--- config.mk ---
export PLATFORM = ihp-sg13g2
export DESIGN_NAME = axis_power_spectrum
export DESIGN_NICKNAME = d
export VERILOG_FILES = /design/src/rtl/axis_spectrum_pkg.sv /design/src/rtl/cplx_mag_sq.sv /design/src/rtl/axis_power_spectrum.sv
export SDC_FILE = /design/constraint.sdc
export NUM_CORES = 2
export LEC_CHECK = 0
export BUFFER_PORTS_ARGS = -buffer_cell sg13g2_buf_2
export CORE_MARGIN = 24
export CORE_UTILIZATION = 55
export DETAILED_ROUTE_END_ITERATION = 7
export PLACE_DENSITY_LB_ADDON = 0.12
export SKIP_LAST_GASP = 1
export SLEW_MARGIN = 20
export SYNTH_ARGS = -nofsm -noshare
export SYNTH_HDL_FRONTEND = slang
export SYNTH_SLANG_ARGS = --single-unit
--- constraint.sdc ---
create_clock -name ACLK -period 3.1 [get_ports ACLK]
set_clock_uncertainty 0.05 [all_clocks]
set_input_delay 0.31 -clock ACLK [delete_from_list [all_inputs] [get_ports ACLK]]
set_output_delay 0.31 -clock ACLK [all_outputs]
set_load 0.02 [all_outputs]
--- src/rtl/axis_spectrum_pkg.sv ---
// rtl/axis_spectrum_pkg.sv - shared widths, field slices and frame default for the power-spectrum stage
package axis_spectrum_pkg;

    localparam int SAMPLE_W          = 16;
    localparam int DATA_W            = 32;
    localparam int FRAME_LEN_DEFAULT = 1024;

    // Packed complex bin layout on the input stream
    localparam int RE_MSB = 31;
    localparam int RE_LSB = 16;
    localparam int IM_MSB = 15;
    localparam int IM_LSB = 0;

endpackage

--- src/rtl/cplx_mag_sq.sv ---
// rtl/cplx_mag_sq.sv - S2/S3 datapath: signed squares, then unsigned sum into the output register
module cplx_mag_sq
    import axis_spectrum_pkg::*;
(
    input  logic                       clk,
    input  logic                       rst,
    input  logic                       en,
    input  logic                       in_valid,
    input  logic signed [SAMPLE_W-1:0] re,
    input  logic signed [SAMPLE_W-1:0] im,
    input  logic                       last_in,
    output logic                       out_valid,
    output logic [DATA_W-1:0]          mag,
    output logic                       last_out
);

    logic                     p_valid;
    logic                     p_last;
    logic signed [DATA_W-1:0] p_re;
    logic signed [DATA_W-1:0] p_im;

    // S2: square each component; operands are sign-extended so the full 32-bit product is kept
    always_ff @(posedge clk or posedge rst) begin
        if (rst) begin
            p_valid <= 1'b0;
            p_last  <= 1'b0;
            p_re    <= '0;
            p_im    <= '0;
        end else if (en) begin
            p_valid <= in_valid;
            p_last  <= last_in;
            p_re    <= DATA_W'(re) * DATA_W'(re);
            p_im    <= DATA_W'(im) * DATA_W'(im);
        end
    end

    // S3: both squares are non-negative and at most 2^30, so their unsigned sum cannot wrap
    always_ff @(posedge clk or posedge rst) begin
        if (rst) begin
            out_valid <= 1'b0;
            last_out  <= 1'b0;
            mag       <= '0;
        end else if (en) begin
            out_valid <= p_valid;
            last_out  <= p_last;
            mag       <= $unsigned(p_re) + $unsigned(p_im);
        end
    end

endmodule

--- src/rtl/axis_power_spectrum.sv ---
// rtl/axis_power_spectrum.sv - streaming |X|^2 stage with TLAST regeneration and frame-length checking
module axis_power_spectrum
    import axis_spectrum_pkg::*;
#(
    parameter int FRAME_LEN = FRAME_LEN_DEFAULT,
    parameter int CNT_W     = $clog2(FRAME_LEN)
) (
    input  logic              ACLK,
    input  logic              ARESET,
    input  logic [DATA_W-1:0] S_AXIS_TDATA,
    input  logic              S_AXIS_TVALID,
    input  logic              S_AXIS_TLAST,
    output logic              S_AXIS_TREADY,
    output logic [DATA_W-1:0] M_AXIS_TDATA,
    output logic              M_AXIS_TVALID,
    output logic              M_AXIS_TLAST,
    input  logic              M_AXIS_TREADY,
    output logic              LEN_ERR,
    output logic [15:0]       FRAME_CNT
);

    localparam logic [CNT_W-1:0] CNT_LAST = CNT_W'(FRAME_LEN - 1);

    logic                       en;
    logic                       accept;
    logic                       at_end;
    logic                       last_tag;
    logic [CNT_W-1:0]           cnt;
    logic                       s1_valid;
    logic                       s1_last;
    logic signed [SAMPLE_W-1:0] s1_re;
    logic signed [SAMPLE_W-1:0] s1_im;

    // Whole pipeline moves in lockstep; it only freezes while the output beat is waiting
    assign en            = !M_AXIS_TVALID || M_AXIS_TREADY;
    assign S_AXIS_TREADY = en;
    assign accept        = S_AXIS_TVALID && en;
    assign at_end        = (cnt == CNT_LAST);
    assign last_tag      = at_end || S_AXIS_TLAST;

    // S1: capture the beat and its last tag; the tag is masked on bubbles so it never leaks out
    always_ff @(posedge ACLK or posedge ARESET) begin
        if (ARESET) begin
            s1_valid <= 1'b0;
            s1_last  <= 1'b0;
            s1_re    <= '0;
            s1_im    <= '0;
        end else if (en) begin
            s1_valid <= S_AXIS_TVALID;
            s1_last  <= S_AXIS_TVALID && last_tag;
            s1_re    <= S_AXIS_TDATA[RE_MSB:RE_LSB];
            s1_im    <= S_AXIS_TDATA[IM_MSB:IM_LSB];
        end
    end

    // Bin counter; an upstream TLAST restarts the frame even when it arrives early
    always_ff @(posedge ACLK or posedge ARESET) begin
        if (ARESET) begin
            cnt <= '0;
        end else if (accept) begin
            cnt <= last_tag ? '0 : cnt + 1'b1;
        end
    end

    // Sticky flag for any upstream TLAST that disagrees with the fixed frame length
    always_ff @(posedge ACLK or posedge ARESET) begin
        if (ARESET) begin
            LEN_ERR <= 1'b0;
        end else if (accept && (at_end ^ S_AXIS_TLAST)) begin
            LEN_ERR <= 1'b1;
        end
    end

    // Count frames as they leave, on the handshake of their final bin
    always_ff @(posedge ACLK or posedge ARESET) begin
        if (ARESET) begin
            FRAME_CNT <= '0;
        end else if (M_AXIS_TVALID && M_AXIS_TREADY && M_AXIS_TLAST) begin
            FRAME_CNT <= FRAME_CNT + 16'd1;
        end
    end

    cplx_mag_sq u_mag (
        .clk       (ACLK),
        .rst       (ARESET),
        .en        (en),
        .in_valid  (s1_valid),
        .re        (s1_re),
        .im        (s1_im),
        .last_in   (s1_last),
        .out_valid (M_AXIS_TVALID),
        .mag       (M_AXIS_TDATA),
        .last_out  (M_AXIS_TLAST)
    );

endmodule

--- ihp-sg13g2_excerpts/config.mk ---
# Some lines of ihp-sg13g2/config.mk
# A value set with ?= is a default, which the design's own settings replace.
export DONT_USE_CELLS += \
sg13g2_lgcp_1 \
sg13g2_sighold \
sg13g2_slgcp_1 \
sg13g2_dfrbp_2
export CORE_MARGIN ?= 17.5
export PLACE_DENSITY ?= 0.65
export MIN_ROUTING_LAYER    ?= Metal2
export MAX_ROUTING_LAYER    ?= Metal5
--- ihp-sg13g2_excerpts/tech.lef ---
# Some lines of ihp-sg13g2/lef/sg13g2_tech.lef
LAYER Metal2
  TYPE ROUTING ;
  DIRECTION VERTICAL ;
  PITCH 0.48 ;
  WIDTH 0.20 ;
END Metal2
LAYER Metal3
  TYPE ROUTING ;
  DIRECTION HORIZONTAL ;
  PITCH 0.42 ;
  WIDTH 0.20 ;
END Metal3
LAYER Metal4
  TYPE ROUTING ;
  DIRECTION VERTICAL ;
  PITCH 0.48 ;
  WIDTH 0.20 ;
END Metal4
LAYER Metal5
  TYPE ROUTING ;
  DIRECTION HORIZONTAL ;
  PITCH 0.42 ;
  WIDTH 0.20 ;
END Metal5
# Some lines of ihp-sg13g2/lef/sg13g2_stdcell.lef
SITE CoreSite
  CLASS CORE ;
  SIZE 0.48 BY 3.78 ;
END CoreSite
--- ihp-sg13g2_excerpts/setRC.tcl ---
# Some lines of ihp-sg13g2/setRC.tcl
# kohm/um and pF/um, for estimates until the routed wires are extracted.
set_layer_rc -layer Metal2 -resistance 2.53519E-03 -capacitance 1.69121E-04
set_layer_rc -layer Metal3 -resistance 1.54329E-03 -capacitance 1.82832E-04
set_layer_rc -layer Metal4 -resistance 6.31424E-04 -capacitance 1.66454E-04
set_layer_rc -layer Metal5 -resistance 6.84051E-04 -capacitance 8.57431E-05
set_wire_rc -signal -resistance 2.07259E-03 -capacitance 1.73072E-04
set_wire_rc -clock -resistance 2.48603E-03 -capacitance 1.44812E-04
--- ihp-sg13g2_excerpts/cells.lib ---
/* Excerpt of the cell library that the flow read, with its values unchanged. Cells: for some kinds
   of gate, the type with the most instances after synthesis. Some cells of the worst setup path
   after synthesis are included. Some of that path's arcs have their delay table, with only the
   index points near the path's slews and loads. Of an arc's conditions, only those that set its
   delay on the path are kept. Other cells, attributes and tables are omitted. */
/* ihp-sg13g2/lib/sg13g2_stdcell_typ_1p20V_25C.lib */
library (sg13g2_stdcell_typ_1p20V_25C) {
  delay_model : table_lookup;
  capacitive_load_unit (1,pf);
  leakage_power_unit : "1pW";
  time_unit : "1ns";
  voltage_unit : "1V";
  nom_temperature : 25;
  nom_voltage : 1.2;
  operating_conditions (sg13g2_stdcell_typ_1p20V_25C) {
    process : 1;
    temperature : 25;
    voltage : 1.2;
  }
  lu_table_template (TIMING_DELAY_7x7ds1) {
    variable_1 : input_net_transition;
    variable_2 : total_output_net_capacitance;
  }
  cell (sg13g2_a22oi_1) {
    area : 10.8486;
    pin (Y) {
      direction : "output";
      function : "!((A1*A2)+(B1*B2))";
      timing () {
        related_pin : "A2";
        timing_sense : negative_unate;
        timing_type : combinational;
        when : "(A1 * B1)";
        cell_rise (TIMING_DELAY_7x7ds1) {
          index_1 ("0.0186, 0.0966");
          index_2 ("0.001, 0.0234");
          values ( \
            "0.0613914, 0.19217", \
            "0.0914372, 0.225951" \
          );
        }
      }
    }
    pin (A1) {
      direction : "input";
      capacitance : 0.00310361;
    }
    pin (A2) {
      direction : "input";
      capacitance : 0.00309569;
    }
    pin (B1) {
      direction : "input";
      capacitance : 0.00303787;
    }
    pin (B2) {
      direction : "input";
      capacitance : 0.00301539;
    }
  }
  cell (sg13g2_buf_1) {
    area : 7.2576;
    pin (X) {
      direction : "output";
      function : "A";
      timing () {
        related_pin : "A";
        timing_sense : positive_unate;
        timing_type : combinational;
        cell_fall (TIMING_DELAY_7x7ds1) {
          index_1 ("0.0186, 0.0966, 0.174");
          index_2 ("0.001, 0.0234");
          values ( \
            "0.0526983, 0.107891", \
            "0.0854813, 0.142136", \
            "0.105421, 0.163464" \
          );
        }
      }
    }
    pin (A) {
      direction : "input";
      capacitance : 0.00226339;
    }
  }
  cell (sg13g2_nand2_1) {
    area : 7.2576;
    cell_leakage_power : 81.2456;
    pin (Y) {
      direction : "output";
      function : "!(A*B)";
    }
    pin (A) {
      direction : "input";
      capacitance : 0.00288593;
    }
    pin (B) {
      direction : "input";
      capacitance : 0.00297812;
    }
  }
  cell (sg13g2_nand4_1) {
    area : 10.8864;
    pin (Y) {
      direction : "output";
      function : "!(A*B*C*D)";
      timing () {
        related_pin : "D";
        timing_sense : negative_unate;
        timing_type : combinational;
        cell_fall (TIMING_DELAY_7x7ds1) {
          index_1 ("0.0186, 0.0966");
          index_2 ("0.001, 0.0234, 0.039");
          values ( \
            "0.0829563, 0.26089, 0.383439", \
            "0.108794, 0.289985, 0.412895" \
          );
        }
      }
    }
    pin (A) {
      direction : "input";
      capacitance : 0.00287103;
    }
    pin (B) {
      direction : "input";
      capacitance : 0.00301034;
    }
    pin (C) {
      direction : "input";
      capacitance : 0.00302907;
    }
    pin (D) {
      direction : "input";
      capacitance : 0.00299934;
    }
  }
  cell (sg13g2_nor2_1) {
    area : 7.2576;
    cell_leakage_power : 82.9235;
    pin (Y) {
      direction : "output";
      function : "!(A+B)";
    }
    pin (A) {
      direction : "input";
      capacitance : 0.00304068;
    }
    pin (B) {
      direction : "input";
      capacitance : 0.00291906;
    }
  }
  cell (sg13g2_nor2b_1) {
    area : 9.072;
    pin (Y) {
      direction : "output";
      function : "!(A+!B_N)";
      timing () {
        related_pin : "B_N";
        timing_sense : positive_unate;
        timing_type : combinational;
        cell_rise (TIMING_DELAY_7x7ds1) {
          index_1 ("0.0186, 0.0966");
          index_2 ("0.001, 0.0234, 0.039");
          values ( \
            "0.0718906, 0.203199, 0.292994", \
            "0.105429, 0.236985, 0.327056" \
          );
        }
      }
    }
    pin (A) {
      direction : "input";
      capacitance : 0.00292348;
    }
    pin (B_N) {
      direction : "input";
      capacitance : 0.00226593;
    }
  }
  cell (sg13g2_o21ai_1) {
    area : 9.072;
    cell_leakage_power : 126.64;
    pin (Y) {
      direction : "output";
      function : "!((A1+A2)*B1)";
      timing () {
        related_pin : "A2";
        timing_sense : negative_unate;
        timing_type : combinational;
        cell_rise (TIMING_DELAY_7x7ds1) {
          index_1 ("0.0186, 0.0966, 0.174");
          index_2 ("0.001, 0.0234");
          values ( \
            "0.0584838, 0.216364", \
            "0.0878974, 0.251992", \
            "0.108542, 0.286795" \
          );
        }
      }
    }
    pin (A1) {
      direction : "input";
      capacitance : 0.00337155;
    }
    pin (A2) {
      direction : "input";
      capacitance : 0.0033406;
    }
    pin (B1) {
      direction : "input";
      capacitance : 0.00320963;
    }
  }
  cell (sg13g2_xnor2_1) {
    area : 14.5152;
    cell_leakage_power : 194.767;
    pin (Y) {
      direction : "output";
      function : "!(A^B)";
      timing () {
        related_pin : "B";
        timing_sense : positive_unate;
        timing_type : combinational;
        when : "A";
        cell_fall (TIMING_DELAY_7x7ds1) {
          index_1 ("0.0186, 0.0966");
          index_2 ("0.001, 0.0234");
          values ( \
            "0.0719399, 0.16319", \
            "0.103958, 0.197621" \
          );
        }
      }
    }
    pin (A) {
      direction : "input";
      capacitance : 0.00562179;
    }
    pin (B) {
      direction : "input";
      capacitance : 0.00508831;
    }
  }
}
; ---- Use of the excerpt's cells after synthesis
[synth_cells_by_type]
columns = cell_type, count, area_um2
row1 = nand2_1, 652, 4732.0
row2 = xnor2_1, 625, 9072.0
row3 = o21ai_1, 570, 5171.0
row4 = nor2_1, 446, 3236.9
row5 = buf_1, 445, 3229.6
row6 = a22oi_1, 187, 2028.7
row7 = nand4_1, 105, 1143.1
row8 = nor2b_1, 90, 816.5
row9 = types not in the excerpt (30), 2438, 33550.1
row10 = all cells, 5558, 62979.8

; ---- Cell delays on the worst setup path before layout
; OpenSTA, ideal clock, no wires.
[synth_launch]
path_kind = flip-flop to flip-flop
launch_clock_arrival_ns = 0.0000
[synth_arcs]
columns = cell_type, pins, edge_in_out, in_slew_ns, load_cap_pF, arc_delay_ns, t_out_ns
row1 = dfrbpq_1, CLK->Q, rise->rise, 0.0000, 0.0027, 0.1522, 0.1522
row2 = buf_2, A->X, rise->rise, 0.0235, 0.0184, 0.0852, 0.2373
row3 = buf_8, A->X, rise->rise, 0.0490, 0.0334, 0.0834, 0.3207
row4 = nand4_1, D->Y, rise->fall, 0.0313, 0.0022, 0.0970, 0.4177
row5 = buf_1, A->X, fall->fall, 0.0681, 0.0121, 0.1012, 0.5189
row6 = o21ai_1, B1->Y, fall->rise, 0.0477, 0.0023, 0.0400, 0.5589
row7 = buf_1, A->X, rise->rise, 0.0659, 0.0342, 0.1662, 0.7251
row8 = xnor2_1, B->Y, rise->rise, 0.1475, 0.0035, 0.1222, 0.8472
row9 = o21ai_1, A2->Y, rise->fall, 0.0805, 0.0030, 0.0672, 0.9144
row10 = a22oi_1, A2->Y, fall->rise, 0.0440, 0.0023, 0.0788, 0.9932
row11 = buf_1, A->X, rise->rise, 0.0636, 0.0166, 0.1148, 1.1080
row12 = mux2_1, S->X, rise->fall, 0.0773, 0.0022, 0.1674, 1.2754
row13 = [7 not listed], --, --, --, --, --, --
row14 = mux2_1, S->X, rise->fall, 0.1081, 0.0030, 0.1809, 2.2346
row15 = a221oi_1, A2->Y, fall->rise, 0.0359, 0.0027, 0.1402, 2.3747
row16 = buf_2, A->X, rise->rise, 0.1040, 0.0126, 0.1139, 2.4886
row17 = nand3_1, B->Y, rise->fall, 0.0407, 0.0028, 0.0715, 2.5601
row18 = a21o_1, A2->X, fall->fall, 0.0528, 0.0060, 0.1288, 2.6889
row19 = nand2b_1, B->Y, fall->rise, 0.0369, 0.0031, 0.0387, 2.7276
row20 = a21oi_1, A2->Y, rise->fall, 0.0308, 0.0062, 0.0704, 2.7981
row21 = o21ai_1, A2->Y, fall->rise, 0.0837, 0.0023, 0.0925, 2.8905
row22 = nor2b_1, B_N->Y, rise->rise, 0.0692, 0.0035, 0.1081, 2.9986
row23 = o21ai_1, A1->Y, rise->fall, 0.0543, 0.0051, 0.0766, 3.0752
row24 = xnor2_1, B->Y, fall->fall, 0.0576, 0.0030, 0.0962, 3.1714
row25 = a21oi_1, A2->Y, fall->rise, 0.0492, 0.0014, 0.0684, 3.2398
[synth_path_end]
t_arrival_ns = 3.2398
t_required_ns = 2.9271
setup_slack_ns = -0.3127

==> results_dict.tcl <==
set metrics [dict create \
    die_area_um2 149000 \
    grt_overflow_total 0 \
    hold_buffers 0 \
    max_stage_delay_ps 240 \
    clock_path_buffers 3 \
    worstMarginPinSlew_ps 375 \
    insertion_delay_ps 320 \
    fin_nets 7817 \
    period_needed_ps 3760 \
    cts_buffers 49 \
    yosysTopAreaCell "xnor2_1" \
    syn_avg_cell_area_um2 11.3 \
    hold_violations 0 \
    maxSlewHeadroom_pct 85.1 \
    violations "max-fanout violations, negative setup slack" \
    clk_transition_reported_paths_ps 30 \
    synth_area_leaders "xnor2_1, dfrbpq_1, o21ai_1, nand2_1, xor2_1" \
    num_antenna_cells 0 \
    row_count 88 \
    drtPass1Iterations 5 \
    finalSetupViolations 37 \
    startpoint_type "register" \
    wl_um 176000 \
    die_w_um 386 \
    synthesis.nets 5595 \
    htreeDepth 5 \
    grtUsageTotal_pct 14.8 \
    period_share_pct 121 \
    dp_hpwl_um 140000 \
    port_buffers 88 \
    drc 0 \
    min_path_type "input pin to register" \
    rsz0062_at_grt "true" \
    via_per_inst 5.90 \
    grt_max_degree 17 \
    synth_top_area_share_pct 14.4 \
    routedWlPerCell_um 22.7 \
    drv_fanout 1 \
    ios 89 \
    grt_pass1_wl_um 270000 \
    worstPathMaxFanout 7 \
    status "finished with violations" \
    setup_ws_ps -662 \
    first_iter_violations 3082 \
    critPathRequiredTime_ps 3250 \
    vias 45922 \
    crit_top_cell "o21ai_1" \
    yosysSeqAreaShare_pct 12.2 \
    final_util_pct 74.4 \
    drv_slew 0 \
    die_h_um 386 \
    clock.fmax_ghz 0.266 \
    syn_inst 5558 \
    cts_tree "built" \
    ys_top_cells_by_count "nand2_1, xnor2_1, o21ai_1" \
    worst_path_max_delay_cell "dfrbpq_2" \
    initial_core_util_pct 56.0 \
    max_cap_violations 0 \
    cts_root_buf "buf_16" \
    grt_pass1_vias 42866 \
    cts.sinks 157 \
    worst-setup-path-type "register to register" \
    area_growth_pct 33.0 \
    synth_ff_type "dfrbpq_1" \
    drive_above_1_share_pct 12.4 \
    yosysWarnings 1 \
    gp_congestion 0.533 \
    ant_nets 0 \
    ys_ff_latch 157 \
    netlist_area_um2 63000 \
    tapcell.inserted 0 \
    arrival_ps 3910 \
    netlist-cell-type-count 38 \
    core_area_um2 113000 \
    end_kind "register" \
    timing.hold.ws_ps 115 \
    yosysMostFrequentCell "nand2_1" \
    antenna_found_initial 0 \
]
==> registers in the layout, summed over array words and instances (netlist names) <==
signal and count:
FRAME_CNT 16, s1_valid 1, s1_re 16, u_mag.p_last 1, s1_last 1, LEN_ERR 1, u_mag.p_valid 1, cnt 10
u_mag.last_out 1, u_mag.out_valid 1, u_mag.mag 32, u_mag.p_re 30, s1_im 16, u_mag.p_im 30
==> metrics by stage <==
stage               std cells  instance area [um^2]  setup TNS (ps)  setup slack, ps
finish                   7781                 83800          -15870             -662
global route             7781                 83800          -23690             -833
CTS                      7638                 82000           -9050             -380
detailed placement       7271                 76200          -16900             -686
global placement         7270                 76100          -11900             -473
floorplan                5558                 63600           -1460             -215
==> critical path: cells and delay by family, from the launching register on <==
family | cells | cell delay, ps
buffers and inverters | 10 | 1100
AO/OA/AOI/OAI | 13 | 1500
XOR/XNOR | 1 | 110
flip-flops | 1 | 240
AND/OR/NAND/NOR | 7 | 680
==> worst paths after layout <==
kind	startpoint	to	slack (ps)	cells after the start
max	s1_re[2]$_DFFE_PP0P_	u_mag.p_re[29]$_DFFE_PP0P_	-660	31
min	S_AXIS_TDATA[7]	s1_im[7]$_DFFE_PP0P_	120	3
max reg2reg	s1_re[2]$_DFFE_PP0P_	u_mag.p_re[29]$_DFFE_PP0P_	-660	31
min reg2reg	u_mag.mag[12]$_DFFE_PP0P_	u_mag.mag[12]$_DFFE_PP0P_	230	2
max in group asynchronous	ARESET	s1_im[6]$_DFFE_PP0P_	1780	5
min in group asynchronous	ARESET	u_mag.mag[26]$_DFFE_PP0P_	220	2
==> layout by cell type (no fill, tap or decap), drive strengths merged, types with 27 or more instances in the layout <==
cell type,n
a21o,146
a21oi,394
a221oi,91
a22oi,187
and2,152
and3,33
and4,42
buf,2923
dfrbpq,157
inv,149
mux2,107
nand2,659
nand2b,131
nand3,165
nand3b,27
nand4,105
nor2,450
nor2b,90
nor3,124
nor4,55
o21ai,570
or2,92
xnor2,625
xor2,275
==> cell type report <==
class | count | area [um^2]
Clock buffer | 49 | 2220
Multi-Input combinational cell | 4552 | 48700
Inverter | 146 | 820
Fill cell | 5633 | 28800
Timing Repair Buffer | 2874 | 24300
Clock inverter | 3 | 16.3
Sequential cell | 157 | 7730
==> per-layer routing <==
layer   track usage [%]  vias up  wire length [um]
Metal5           0.0914        -               497
Metal4            0.581       51             13100
Metal3             24.0     2203             77600
Metal2             35.4    20424             85200
Metal1                -    23244                 -
==> timing repair <==
item	CTS	global route
pin swaps	317	347
gates resized for setup	262	159
setup buffers	336	191
setup endpoints to repair	39	43
==> cells by family after synthesis <==
kind of cell	synth area share [%]
AOI/OAI and AO/OA	22.2
and+or+nand+nor	29.3
DFF	12.2
buffers and inverters	12.3
muxes	3.20
xor gates and xnor gates	20.7
Power is left out: the tool's default activity adds up to more than one toggle a clock period on the data nets, which glitch-free logic cannot reach.
